### src/rtl/mdio_pkg.sv
// rtl/mdio_pkg.sv - shared types, field positions and phase lengths for the MDIO master
package mdio_pkg;

  typedef enum logic [2:0] {IDLE, PRE, HDR, WR, TA_RD, RD, END} state_t;

  localparam logic [1:0] OP_READ  = 2'b10;
  localparam logic [1:0] OP_WRITE = 2'b01;

  // t_data field positions
  localparam int ST_MSB    = 31;
  localparam int OP_MSB    = 29;
  localparam int OP_LSB    = 28;
  localparam int PHYAD_MSB = 27;
  localparam int REGAD_MSB = 22;
  localparam int TA_MSB    = 17;
  localparam int DATA_MSB  = 15;

  // bit periods per frame phase
  localparam int HDR_BITS = 14;
  localparam int WR_BITS  = 18;
  localparam int RD_BITS  = 16;
  localparam int TA_BITS  = 2;

  // last bit index of a phase, in bit counter width
  function automatic logic [5:0] last_idx(input int n);
    return 6'(n - 1);
  endfunction

endpackage

### src/rtl/mdc_gen.sv
// rtl/mdc_gen.sv - MDC divider with period-start and sample-point strobes
module mdc_gen #(
  parameter int DIV = 1
) (
  input  logic clk,
  input  logic rst_n,
  input  logic en,
  output logic mdc,
  output logic fall_stb,
  output logic rise_stb
);

  localparam int CW = $clog2(DIV) + 1;

  logic [CW-1:0] cnt;
  logic          half_end;

  // last clk of a half period: the next edge toggles mdc
  assign half_end = en && (cnt == CW'(DIV - 1));
  assign rise_stb = half_end && !mdc;
  assign fall_stb = half_end && mdc;

  // half-period counter; disabled generator parks mdc low at phase start
  always_ff @(posedge clk or negedge rst_n) begin
    if (!rst_n) begin
      cnt <= '0;
      mdc <= 1'b0;
    end else if (!en) begin
      cnt <= '0;
      mdc <= 1'b0;
    end else if (half_end) begin
      cnt <= '0;
      mdc <= ~mdc;
    end else begin
      cnt <= cnt + 1'b1;
    end
  end

endmodule

### src/rtl/mdio_controller.sv
// rtl/mdio_controller.sv - Clause-22 MDIO station master: preamble, frame shift-out, read capture
module mdio_controller import mdio_pkg::*; #(
  parameter int DIV     = 1,
  parameter int PRE_LEN = 32
) (
  input  logic        clk,
  input  logic        reset,
  input  logic        mdio_start,
  input  logic [31:0] t_data,
  input  logic        mdio_in,
  output logic        mdc,
  output logic        mdio_out,
  output logic        mdio_oe,
  output logic [15:0] rd_data,
  output logic        data_rdy,
  output logic        busy
);

  state_t      state, state_n;
  logic [5:0]  bit_cnt;
  logic [5:0]  last;
  logic [31:0] frame;
  logic        is_read;
  logic [15:0] rd_shift;
  logic        active;
  logic        fall_stb;
  logic        rise_stb;
  logic        done;

  // MDC runs only while a frame is on the wire
  assign active = (state != IDLE) && (state != END);
  assign busy   = active;

  mdc_gen #(.DIV(DIV)) u_mdc_gen (
    .clk      (clk),
    .rst_n    (reset),
    .en       (active),
    .mdc      (mdc),
    .fall_stb (fall_stb),
    .rise_stb (rise_stb)
  );

  // phase length lookup and end-of-phase detect at a period boundary
  always_comb begin
    last = '0;
    case (state)
      PRE:     last = last_idx(PRE_LEN);
      HDR:     last = last_idx(HDR_BITS);
      WR:      last = last_idx(WR_BITS);
      TA_RD:   last = last_idx(TA_BITS);
      RD:      last = last_idx(RD_BITS);
      default: last = '0;
    endcase
    done = fall_stb && (bit_cnt == last);
  end

  // next state and pad/handshake outputs
  always_comb begin
    state_n  = state;
    mdio_oe  = 1'b0;
    mdio_out = 1'b0;
    data_rdy = 1'b0;
    case (state)
      IDLE:  if (mdio_start) state_n = PRE;
      PRE: begin
        mdio_oe  = 1'b1;
        mdio_out = 1'b1;
        if (done) state_n = HDR;
      end
      HDR: begin
        mdio_oe  = 1'b1;
        mdio_out = frame[31];
        if (done) state_n = is_read ? TA_RD : WR;
      end
      WR: begin
        mdio_oe  = 1'b1;
        mdio_out = frame[31];
        if (done) state_n = END;
      end
      TA_RD: if (done) state_n = RD;
      RD:    if (done) state_n = END;
      END: begin
        data_rdy = is_read;
        state_n  = IDLE;
      end
      default: state_n = IDLE;
    endcase
  end

  // state, frame shifter, bit counter and read capture
  always_ff @(posedge clk or negedge reset) begin
    if (!reset) begin
      state    <= IDLE;
      bit_cnt  <= '0;
      frame    <= '0;
      is_read  <= 1'b0;
      rd_shift <= '0;
      rd_data  <= '0;
    end else begin
      state <= state_n;
      if (state == IDLE && mdio_start) begin
        frame   <= t_data;
        is_read <= (t_data[OP_MSB:OP_LSB] == OP_READ);
        bit_cnt <= '0;
      end
      if (fall_stb) begin
        bit_cnt <= (state_n != state) ? 6'd0 : bit_cnt + 6'd1;
        if (state == HDR || state == WR) frame <= {frame[30:0], 1'b0};
      end
      if (rise_stb && state == RD) rd_shift <= {rd_shift[14:0], mdio_in};
      if (state == RD && state_n == END) rd_data <= rd_shift;
    end
  end

endmodule

### config.mk
export PLATFORM = asap7
export DESIGN_NAME = mdio_controller
export DESIGN_NICKNAME = d
export VERILOG_FILES = /design/src/rtl/mdio_pkg.sv /design/src/rtl/mdc_gen.sv /design/src/rtl/mdio_controller.sv
export SDC_FILE = /design/constraint.sdc
export NUM_CORES = 1
export LEC_CHECK = 0
export BUFFER_PORTS_ARGS = -buffer_cell BUFx2_ASAP7_75t_R
export CORE_MARGIN = 1
export CORE_UTILIZATION = 52
export CORNER = TC
export CTS_CLUSTER_DIAMETER = 50
export CTS_CLUSTER_SIZE = 28
export DETAILED_ROUTE_END_ITERATION = 6
export PLACE_DENSITY = 0.81
export SLEW_MARGIN = 0
export SYNTH_ARGS = -nofsm -noshare
export SYNTH_HDL_FRONTEND = slang
export SYNTH_HIERARCHICAL = 1
export SYNTH_MINIMUM_KEEP_SIZE = 0
export SYNTH_SLANG_ARGS = --single-unit
### constraint.sdc
# times in ps, capacitances in fF
create_clock -name clk -period 340 [get_ports clk]
set_input_delay 17 -clock clk [delete_from_list [all_inputs] [get_ports clk]]
set_output_delay 17 -clock clk [all_outputs]
set_load 0.5 [all_outputs]
==> results.ini, run 1 <==
[run_status]
outcome = complete, but fails checks
violations = setup timing

[timing]
skew_ps = 7.082
hold_viol_final = 0
period_share_pct = 102.3
worst_slew_pin_slew_ps = 187.9
fmax_ghz = 2.875
finalMaxSlewViolations = 0
rsz0062_at_grt = true
slew-limit-headroom_pct = 41.27
setup_viol = 6
period_needed_ps = 347.9
layout_setup_ws_ps = -7.876

[critical_path]
cp_top_family = compound AO/OA/AOI/OAI gates
end_kind = register
cp.arrival_ps = 409
worstReg2RegStart = state[1]
r2r_cells = 8
crit_chain = BUFx6f, AND3x2, OR3x1, AO32x1, OR4x2, AO32x1, OA211x2, AO21x2
critPathKind = reg -> reg
critPathBufInv = 1
cp_max_fo = 4
worst-path-stages = 8
startpoint = state[1]
cp_slowest_cell = DFFASRHQNx1
reg2reg_setup_slack_ps = -8
reg2reg_to = bit_cnt[1]
crit_required_ps = 401
max_stage_delay_ps = 79
critPathCapture = bit_cnt[1]
cp_common_cell = AO32x1
cp-start-kind = register

[detailed_routing]
first_pass_iters = 4
wl_per_cell_um = 1.656
drtIter0Drc = 149
vias = 4297
vias_per_cell = 6.462
wirelength_um = 1101
drc = 0
ant_nets = 0

[floorplan]
initial_utilization_pct = 53.16
core.rowCount = 37
boundaryPins = 57
die_area_um2 = 147.7
die_w_um = 12.16
coreArea_um2 = 100.9
fp.dieH_um = 12.16

[global_routing]
grt.busiest_layer = M2
grt.m3_usage_pct = 20.13
grt_pass1_vias = 4091
grt-ovfl-total = 0
grt_first_pass_wirelength_um = 1864
m4_usage_pct = 2.876
grt_start_max_net_pins = 76
gr-usage-m2_pct = 20.25
track_usage_pct = 9.446

[placed_design]
port_buffers = 56
gp_congestion = 0.5332
hpwl_um = 691.2
detailedPlace.worstSlack_ps = -8.618

[logic_synthesis]
syn-cell-area_um2 = 53.63
synthDistinctLibCells = 32
postSynthCellCount = 360
ys_seq_area_share_pct = 53.02
synth-seq-cells = 75
yosys_warnings = 33
yosys.area.top_type = DFFASRHQNx1
synth_top_area_share_pct = 53.02
synth.avg_cell_area_um2 = 0.1490
synthTopCellsByArea = DFFASRHQNx1 53%, AO32x1 6.7%, AOI21x1 5.2%

[power_and_ir_drop]
ir_drop_mv = 2.697
powerDensity_nw_per_um2 = 6921
p_leak_nw = 59.92
p_total_mw = 0.5020

[clock_network]
cts_tree = built
root_buffer = BUFx2
path_clk_slew_ps = 35
cts_htree_levels = 3
cts_max_path_buffers = 2
cts_sinks = 75
clk_latency_ps = 66
cts_made_buffers = 9

[final_layout]
final_cell_mix = 141 x BUFx2, 75 x DFFASRHQNx1, 75 x TIEHIx1
drive_above_1_share_pct = 41.96
n_antenna_cell = 0
final_common_cell = BUFx2
area_growth_pct = 35.26
final_nets = 622

[run]
maxCapViolations = 0

[min_path]
holdPathStages = 5
min_path_type = in -> reg

state kept, by name, indices dropped and copies added (netlist names):
signal,flops
u_mdc_gen/mdc,1
is_read,1
bit_cnt,6
rd_data,16
rd_shift,16
frame,32
state,3
kinds of logic after synthesis:
group / share of synthesized area (%)
xor gates and xnor gates: 0.5982
buffers and inverters: 8.891
AOI/OAI and AO/OA: 23.68
and+or+nand+nor: 13.65
other: 0.1631
DFF: 53.02
final cells by class:
class | instances | area [um^2]
clock buffer | 15 | 1.720
inverter | 60 | 2.726
sequential | 75 | 28.43
tap | 74 | 2.158
timing repair buffer | 166 | 13.28
tie | 75 | 3.281
fill | 478 | 28.34
multi-input combinational | 199 | 20.83
clock inverter | 1 | 0.1021
how the worst min path moves through the flow:
stage,start,to,slack [ps]
6_report,t_data[28],frame[28],3
5_1_grt,t_data[28],frame[28],0.1
4_1_cts,t_data[28],frame[28],0.8
3_5_place_dp,mdio_in,rd_shift[0],43
3_3_place_gp,mdio_in,rd_shift[0],42
2_1_floorplan,reset,bit_cnt[0],-4
layer usage:
layer | up-vias | wire length, um
M7 | - | 0
M6 | 0 | 0
M5 | 0 | 36
M4 | 53 | 132
M3 | 352 | 599
M2 | 2301 | 332
M1 | 1591 | -
tightest hold or removal path, cell delays in order:
cell	delay [ps]
BUFx2	15
BUFx2	17
INVx1	8
AO32x1	22
AOI21x1	8
report_power, final:
part | switching, mW | internal (mW)
clock | 0.0904 | 0.0900
combinational | 0.0478 | 0.0512
sequential | 0.0163 | 0.206
synthesized netlist by cell type:
cell type,n
XNOR2x2,1
OR3x1,11
NAND2x1,23
BUFx6f,4
DFFASRHQNx1,75
OA21x2,22
OAI21x1,6
INVx4,1
BUFx2,18
AND3x1,8
AO32x1,31
OR4x1,2
INVx1,57
OA211x2,2
OAI22x1,1
NAND3x1,1
NOR2x2,1
XOR2x2,1
AND4x1,1
OR2x2,3
TIEHIx1,2
AO21x2,1
NOR2x1,6
NOR3x1,1
AOI21x1,24
AND3x2,1
INVx2,2
AO21x1,26
AND2x4,1
AND2x2,21
BUFx3,2
AO221x1,4
per-stage QoR:
stage,std cells,cell area (um^2),setup TNS (ps),utilization [%],hold WS [ps]
after floorplan,433,57.39,-393.9,-,-4.163
after global placement,565,63.92,-3.469,63.36,41.81
after detailed placement,565,63.92,-127.6,63.36,42.83
after CTS,660,71.91,-131.5,71.28,0.7515
after global routing,665,72.54,-203.0,71.90,0.1092
final,665,72.54,-17.20,71.90,3.045
timing repair:
action	4_1_cts	5_1_grt
setup endpoints to repair	22	25
hold endpoints to repair	109	2
pin swaps	6	3
gates cloned	1	1
resized for setup	6	5
setup buffers	6	2
hold buffers	72	2
Note: power is estimated with default switching activity, not from simulation.
==> run 2, diff against run 1 <==
--- a/config.mk
+++ b/config.mk
@@ -7,12 +7,14 @@
 export LEC_CHECK = 0
 export BUFFER_PORTS_ARGS = -buffer_cell BUFx2_ASAP7_75t_R
 export CORE_MARGIN = 1
-export CORE_UTILIZATION = 52
+export CORE_UTILIZATION = 54
 export CORNER = TC
+export CTS_BUF_LIST = BUFx4_ASAP7_75t_R
 export CTS_CLUSTER_DIAMETER = 50
 export CTS_CLUSTER_SIZE = 28
 export DETAILED_ROUTE_END_ITERATION = 6
-export PLACE_DENSITY = 0.81
+export PLACE_DENSITY = 0.83
+export REMOVE_ABC_BUFFERS = 1
 export SLEW_MARGIN = 0
 export SYNTH_ARGS = -nofsm -noshare
 export SYNTH_HDL_FRONTEND = slang
==> run 2 against run 1 <==
The flow still finishes with violations (setup timing). Core utilization decreased by 0.48 points. Clock skew is 3.4 ps lower. Maximum frequency decreased by 0.99%. Final area fell by 4.9%. Register-to-register slack lost 3 ps. Clock power fell by 15%. Cell count decreased by 5.7%.
==> results.ini, run 2 (synthesized netlist as in run 1, its figures left out) <==
[clock_network]
cts_htree_levels = 3  ; unchanged
cts_made_buffers = 9  ; unchanged
clk_latency_ps = 63  ; was 66 ps
root_buffer = BUFx4  ; was BUFx2
path_clk_slew_ps = 25  ; was 35 ps
cts_max_path_buffers = 2  ; unchanged
cts_sinks = 75  ; unchanged
cts_tree = built  ; unchanged

[floorplan]
die_area_um2 = 143.2  ; was 147.7 um^2
die_w_um = 11.97  ; was 12.16 um
boundaryPins = 57  ; unchanged
coreArea_um2 = 96.58  ; was 100.9 um^2
fp.dieH_um = 11.97  ; was 12.16 um
core.rowCount = 36  ; was 37
initial_utilization_pct = 55.53  ; was 53.16%

[timing]
skew_ps = 3.688  ; was 7.082 ps
layout_setup_ws_ps = -11.37  ; was -7.876 ps
rsz0062_at_grt = true  ; unchanged
hold_viol_final = 0  ; unchanged
worst_slew_pin_slew_ps = 143.6  ; was 187.9 ps
finalSetupTns_ps = -188.2  ; was -17.20 ps
period_needed_ps = 351.4  ; was 347.9 ps
slew-limit-headroom_pct = 55.12  ; was 41.27%
period_share_pct = 103.3  ; was 102.3%
fmax_ghz = 2.846  ; was 2.875 GHz
setup_viol = 19  ; was 6
finalMaxSlewViolations = 0  ; unchanged

[global_routing]
track_usage_pct = 9.052  ; was 9.446%
grt_pass1_vias = 3805  ; was 4091
grt_start_max_net_pins = 44  ; was 76
grt_first_pass_wirelength_um = 1669  ; was 1864 um
grt-ovfl-total = 0  ; unchanged

[detailed_routing]
ant_nets = 0  ; unchanged
drtIter0Drc = 111  ; was 149
vias_per_cell = 6.352  ; was 6.462
first_pass_iters = 4  ; unchanged
vias = 3983  ; was 4297
wl_per_cell_um = 1.660  ; was 1.656 um
wirelength_um = 1041  ; was 1101 um
drc = 0  ; unchanged

[power_and_ir_drop]
p_leak_nw = 55.05  ; was 59.92 nW
ir_drop_mv = 2.453  ; was 2.697 mV
powerDensity_nw_per_um2 = 6772  ; was 6921 nW/um^2

[run]
maxCapViolations = 0  ; unchanged

[final_layout]
final_cell_mix = 98 x BUFx2, 75 x DFFASRHQNx1, 75 x TIEHIx1  ; was 141 x BUFx2, 75 x DFFASRHQNx1, 75 x TIEHIx1
fill_cells = 453  ; was 478
multi_input_area_um2 = 20.43  ; was 20.83 um^2
largestRegisters = frame (32), rd_data (16), rd_shift (16)  ; unchanged
area_growth_pct = 28.63  ; was 35.26%
largest_reg_flops = 32  ; unchanged
n_antenna_cell = 0  ; unchanged
final_cells = 627  ; was 665
seqCellArea_um2 = 28.43  ; unchanged
drive_above_1_share_pct = 37.12  ; was 41.96%
final_common_cell = BUFx2  ; unchanged
top_register = frame  ; unchanged
final_nets = 586  ; was 622

[critical_path]
startpoint = state[1]  ; unchanged
cp.arrival_ps = 397  ; was 409 ps
critPathKind = reg -> reg  ; unchanged
end_kind = register  ; unchanged
cp_max_fo = 16  ; was 4
crit_required_ps = 386  ; was 401 ps
cp-start-kind = register  ; unchanged
worstReg2RegStart = state[1]  ; unchanged

[placed_design]
dp_cells = 558  ; was 565
gp_congestion = 0.5248  ; was 0.5332
hpwl_um = 684.6  ; was 691.2 um
port_buffers = 56  ; unchanged

[run_status]
outcome = complete, but fails checks  ; unchanged
violations = setup timing  ; unchanged

[min_path]
hold_path_startpoint = t_data[13]  ; was t_data[28]
min_path_type = in -> reg  ; unchanged

run 2: changes by cell type in the layout (fill, tap and decap cells not counted), moves of 2 or more:
cell     previous run  this run
BUFx4               0         9
NAND2x2             4         0
BUFx10              4         1
INVx1              55        57
NAND2x1            19        23
BUFx3              25        21
BUFx2             141        98
run 2: layout make-up:
type	count	area share [%]
Multi-Input combinational cell	199	29.61
Inverter	60	3.910
Clock buffer	9	1.332
Timing Repair Buffer	130	15.35
Tap cell	72	3.044
Tie cell	75	4.756
Clock inverter	7	0.7821
Sequential cell	75	41.22
run 2: power breakdown:
| group | leakage (nW) | total [mW] | switching, mW | internal, mW |
|---|---|---|---|---|
| registers | 11.8 | 0.226 | 0.0193 | 0.207 |
| logic | 41.6 | 0.0877 | 0.0423 | 0.0454 |
| clock network | 1.66 | 0.153 | 0.0968 | 0.0562 |
| total | 55.1 | 0.467 | 0.158 | 0.309 |
run 2: critical path, cell delays in order (launching register included):
cell	delay, ps
DFFASRHQNx1	77
BUFx6f	29
AND3x2	21
OR3x1	28
AO32x1	31
OR4x1	53
NOR3x1	34
BUFx6f	33
OA21x2	24
run 2: what timing repair did:
| item | 4_1_cts | 5_1_grt |
|---|---|---|
| cloned | 0 | 2 |
| setup endpoints to repair | 18 | 23 |
| setup buffers | 2 | 7 |
| gates resized for setup | 0 | 7 |
| hold buffers | 42 | 0 |
| endpoints found under the hold margin | 66 | 0 |
| pin swaps | 3 | 14 |
run 2: worst paths after layout:
kind / slack (ps) / depth (start not counted) / to
worst min register to register: 56 / 1 / frame[26]
worst max-delay path: -11 / 8 / rd_data[11]
worst max register to register: -11 / 8 / rd_data[11]
max in group asynchronous: 273 / 4 / bit_cnt[1]
worst min-delay path: 5 / 4 / frame[13]
min in group asynchronous: 9 / 4 / frame[28]
run 2: stage by stage:
stage	utilization, %	hold slack, ps	worst slack, ps	area (um^2)	power, mW
after floorplan	-	-4.163	-193.5	54.75	0.2846
after global placement	65.41	42.07	-1.921	63.18	0.3062
after detailed placement	65.41	42.18	-6.271	63.18	0.3082
after CTS	70.27	3.011	-7.067	67.87	0.4647
after global routing	71.42	1.418	-17.56	68.98	0.4813
final	71.42	5.006	-11.37	68.98	0.4671
run 2: per-layer routing:
| layer | routed length (um) | GRT usage, % | up-vias |
|---|---|---|---|
| M3 | 550 | 18.58 | 289 |
| M7 | 0 | 0 | - |
| M4 | 113 | 2.761 | 46 |
| M5 | 38 | 3.157 | 0 |
| M2 | 338 | 20.08 | 2128 |
| M1 | - | - | 1520 |
| M6 | 0 | 0 | 0 |
==> run 3, diff against run 2 <==
--- a/config.mk
+++ b/config.mk
@@ -7,17 +7,15 @@
 export LEC_CHECK = 0
 export BUFFER_PORTS_ARGS = -buffer_cell BUFx2_ASAP7_75t_R
 export CORE_MARGIN = 1
-export CORE_UTILIZATION = 54
+export CORE_UTILIZATION = 52
 export CORNER = TC
-export CTS_BUF_LIST = BUFx4_ASAP7_75t_R
+export CTS_BUF_LIST = BUFx8_ASAP7_75t_R BUFx16f_ASAP7_75t_R
 export CTS_CLUSTER_DIAMETER = 50
 export CTS_CLUSTER_SIZE = 28
 export DETAILED_ROUTE_END_ITERATION = 6
-export PLACE_DENSITY = 0.83
+export PLACE_DENSITY = 0.8
 export REMOVE_ABC_BUFFERS = 1
 export SLEW_MARGIN = 0
 export SYNTH_ARGS = -nofsm -noshare
 export SYNTH_HDL_FRONTEND = slang
-export SYNTH_HIERARCHICAL = 1
-export SYNTH_MINIMUM_KEEP_SIZE = 0
 export SYNTH_SLANG_ARGS = --single-unit
==> run 3 against run 2 <==
The flow still finishes with violations (setup timing). Final area grew 1.9%. Die area up 5.5%. Non-clock buffer count is 12 lower. Register-to-register slack better by 9.6 ps. Clock skew is 1.1 ps lower. Total power decreased by 19%. Sequential power shrank 28%. Synthesized area grew 2.7%. Hold slack worse by 2.4 ps. Critical path type unchanged.
==> results.ini, run 3 <==
[logic_synthesis]
async_flop_share_pct = 100.0  ; unchanged
synth_top_area_share_pct = 51.63  ; was 53.02%
synth_fa_ha_area_share_pct = 0  ; unchanged
synth_flop_cell = DFFASRHQNx1  ; unchanged
postSynthCellCount = 376  ; was 360
synth-seq-cells = 75  ; unchanged
synth_compound_area_share_pct = 20.92  ; was 23.68%
synth_xor_xnor_area_share_pct = 0.8737  ; was 0.5982%
synth_comb_area_leader = compound AO/OA/AOI/OAI gates  ; unchanged
yosys.area.top_type = DFFASRHQNx1  ; unchanged
synth-simple-area-share_pct = 17.08  ; was 13.65%
synth.most_common_cell = INVx1  ; was DFFASRHQNx1
ys_seq_area_share_pct = 51.63  ; was 53.02%
syn-cell-area_um2 = 55.07  ; was 53.63 um^2
yosys_warnings = 1  ; was 33
synthTopCellsByArea = DFFASRHQNx1 52%, AO221x1 8.5%, OA21x2 7.0%  ; was DFFASRHQNx1 53%, AO32x1 6.7%, AOI21x1 5.2%
synth_common_cells = 78 x INVx1, 75 x DFFASRHQNx1, 40 x NAND2x1  ; was 75 x DFFASRHQNx1, 57 x INVx1, 31 x AO32x1
synth.avg_cell_area_um2 = 0.1465  ; was 0.1490 um^2
synthDistinctLibCells = 27  ; was 32

[timing]
finalMaxSlewViolations = 0  ; unchanged
hold_viol_final = 0  ; unchanged
hold_ws_ps = 2.645  ; was 5.006 ps
fmax_ghz = 2.926  ; was 2.846 GHz
period_needed_ps = 341.8  ; was 351.4 ps
period_share_pct = 100.5  ; was 103.3%
layout_setup_ws_ps = -1.812  ; was -11.37 ps
slew-limit-headroom_pct = 47.57  ; was 55.12%
setup_viol = 10  ; was 19
skew_ps = 2.617  ; was 3.688 ps
worst_slew_pin_slew_ps = 167.8  ; was 143.6 ps
rsz0062_at_grt = true  ; unchanged

[detailed_routing]
drc = 0  ; unchanged
drtIter0Drc = 192  ; was 111
wirelength_um = 1002  ; was 1041 um
wl_per_cell_um = 1.578  ; was 1.660 um
ant_nets = 0  ; unchanged
vias_per_cell = 6.104  ; was 6.352
first_pass_iters = 4  ; unchanged
vias = 3876  ; was 3983

[floorplan]
die_w_um = 12.29  ; was 11.97 um
coreArea_um2 = 102.5  ; was 96.58 um^2
fp.dieH_um = 12.29  ; was 11.97 um
boundaryPins = 57  ; unchanged
initial_utilization_pct = 53.73  ; was 55.53%
core.rowCount = 37  ; was 36
die_area_um2 = 151.0  ; was 143.2 um^2

[clock_network]
cts_made_buffers = 9  ; unchanged
root_buffer = BUFx8  ; was BUFx4
clk_latency_ps = 52  ; was 63 ps
cts_sinks = 75  ; unchanged
cts_htree_levels = 3  ; unchanged
cts_tree = built  ; unchanged
cts_max_path_buffers = 2  ; unchanged
path_clk_slew_ps = 14  ; was 25 ps

[global_routing]
grt-ovfl-total = 0  ; unchanged
track_usage_pct = 8.473  ; was 9.052%
grt_first_pass_wirelength_um = 1691  ; was 1669 um
grt_pass1_vias = 3813  ; was 3805
grt_start_max_net_pins = 39  ; was 44

[critical_path]
end_kind = register  ; unchanged
crit_required_ps = 375  ; was 386 ps
cp_slowest_cell = DFFASRHQNx1  ; unchanged
critPathKind = reg -> reg  ; unchanged
cp.arrival_ps = 377  ; was 397 ps
cp-start-kind = register  ; unchanged
max_stage_delay_ps = 69  ; was 77 ps
cp_max_fo = 17  ; was 16
crit_chain = BUFx3, NAND2x1, OA211x2, OR4x1, AO211x2, OR3x2, BUFx12f, NAND2x1, OA21x2  ; was BUFx6f, AND3x2, OR3x1, AO32x1, OR4x1, NOR3x1, BUFx6f, OA21x2
cp_common_cell = NAND2x1  ; was BUFx6f

[power_and_ir_drop]
powerDensity_nw_per_um2 = 5374  ; was 6772 nW/um^2
ir_drop_mv = 2.470  ; was 2.453 mV
p_total_mw = 0.3779  ; was 0.4671 mW
p_leak_nw = 59.75  ; was 55.05 nW

[final_layout]
area_growth_pct = 27.69  ; was 28.63%
post-route-cell-area_um2 = 70.32  ; was 68.98 um^2
largest_reg_flops = 32  ; unchanged
final_nets = 594  ; was 586
final_cells = 635  ; was 627
n_antenna_cell = 0  ; unchanged
largestRegisters = frame (32), rd_data (16), rd_shift (16)  ; unchanged
top_register = frame  ; unchanged
drive_above_1_share_pct = 34.58  ; was 37.12%
final_cell_mix = 88 x BUFx2, 78 x INVx1, 75 x DFFASRHQNx1, 75 x TIEHIx1, 39 x NAND2x1  ; was 98 x BUFx2, 75 x DFFASRHQNx1, 75 x TIEHIx1
final_common_cell = BUFx2  ; unchanged

[run_status]
outcome = complete, but fails checks  ; unchanged
violations = setup timing  ; unchanged

[placed_design]
dp_cells = 583  ; was 558
hpwl_um = 704.6  ; was 684.6 um
port_buffers = 56  ; unchanged
gp_congestion = 0.5433  ; was 0.5248
dpl_cell_area_um2 = 65.16  ; was 63.18 um^2

[min_path]
min_path_type = in -> reg  ; unchanged

[run]
maxCapViolations = 0  ; unchanged

-- run 3: cell types whose count changed in the layout (fill, tap and decap cells not counted), sizes merged, moves of 16 or more --
| cell | delta |
|---|---|
| AO21 | -20 |
| NOR2 | +27 |
| AO221 | +28 |
| NAND2 | +17 |
| AOI21 | -22 |
| AO32 | -29 |
| OA21 | +16 |
-- run 3: power breakdown --
group | leakage (nW) | switching [mW] | total [mW] | internal, mW
Clock | 2.59 | 0.0872 | 0.190 | 0.103
Combinational | 45.3 | 0.0147 | 0.0251 | 0.0104
Sequential | 11.9 | 0 | 0.163 | 0.163
Total | 59.7 | 0.102 | 0.378 | 0.276
-- run 3: repair_timing --
action	CTS	global route
gates cloned	0	1
setup buffers	4	1
endpoints found under the setup margin	18	18
resized for setup	2	3
hold buffers	32	0
pin swaps	0	3
hold endpoints to repair	68	0
-- run 3: logic make-up after synthesis --
kind of cell / after synthesis
and+or+nand+nor: 105
buffers and inverters: 99
xor gates and xnor gates: 3
DFF: 75
other: 1
AOI/OAI and AO/OA: 93
-- run 3: through the flow --
step           setup TNS [ps]  utilization [%]  setup WS, ps
2_1_floorplan           -3975                -        -84.30
3_3_place_gp                0            63.57         2.773
3_5_place_dp           -16.36            63.57        -2.784
4_1_cts                -13.31            68.21        -2.144
5_1_grt                -129.3            68.61        -9.325
6_report               -6.873            68.61        -1.812
-- run 3: worst max-delay path, delay by kind of cell, from the launching register on --
family / cells / cell delay, ps
AOI/OAI and AO/OA: 3 / 84
and+or+nand+nor: 4 / 112
DFF: 1 / 69
buffers and inverters: 2 / 56
-- run 3: worst paths after layout --
check / slack, ps / to / start / cells after the start
hold reg to reg: 68 / rd_shift[10] / rd_shift[9] / 2
setup / recovery: -2 / rd_data[9] / state[1] / 9
min in group asynchronous: 11 / rd_data[2] / reset / 2
max in group asynchronous: 224 / frame[6] / reset / 3
hold / removal: 3 / frame[0] / t_data[0] / 4
setup reg to reg: -2 / rd_data[9] / state[1] / 9
-- run 3: final cells by class --
class / count / area [um^2]
inverters: 78 / 3.426
fillers: 539 / 32.18
clock buffers: 10 / 1.750
well taps: 74 / 2.158
clock inverters: 4 / 0.2333
tie cells: 75 / 3.281
repair buffers: 118 / 9.564
flip-flops and latches: 75 / 28.43
multi-input cells: 201 / 21.48
-- run 3: routing by layer --
metal,wire length (um),GRT usage [%],up-vias
M1,-,-,1519
M2,368,18.89,2087
M3,499,17.18,233
M4,108,2.872,37
M5,25,2.749,0
M6,0,0,0
M7,0,0,-
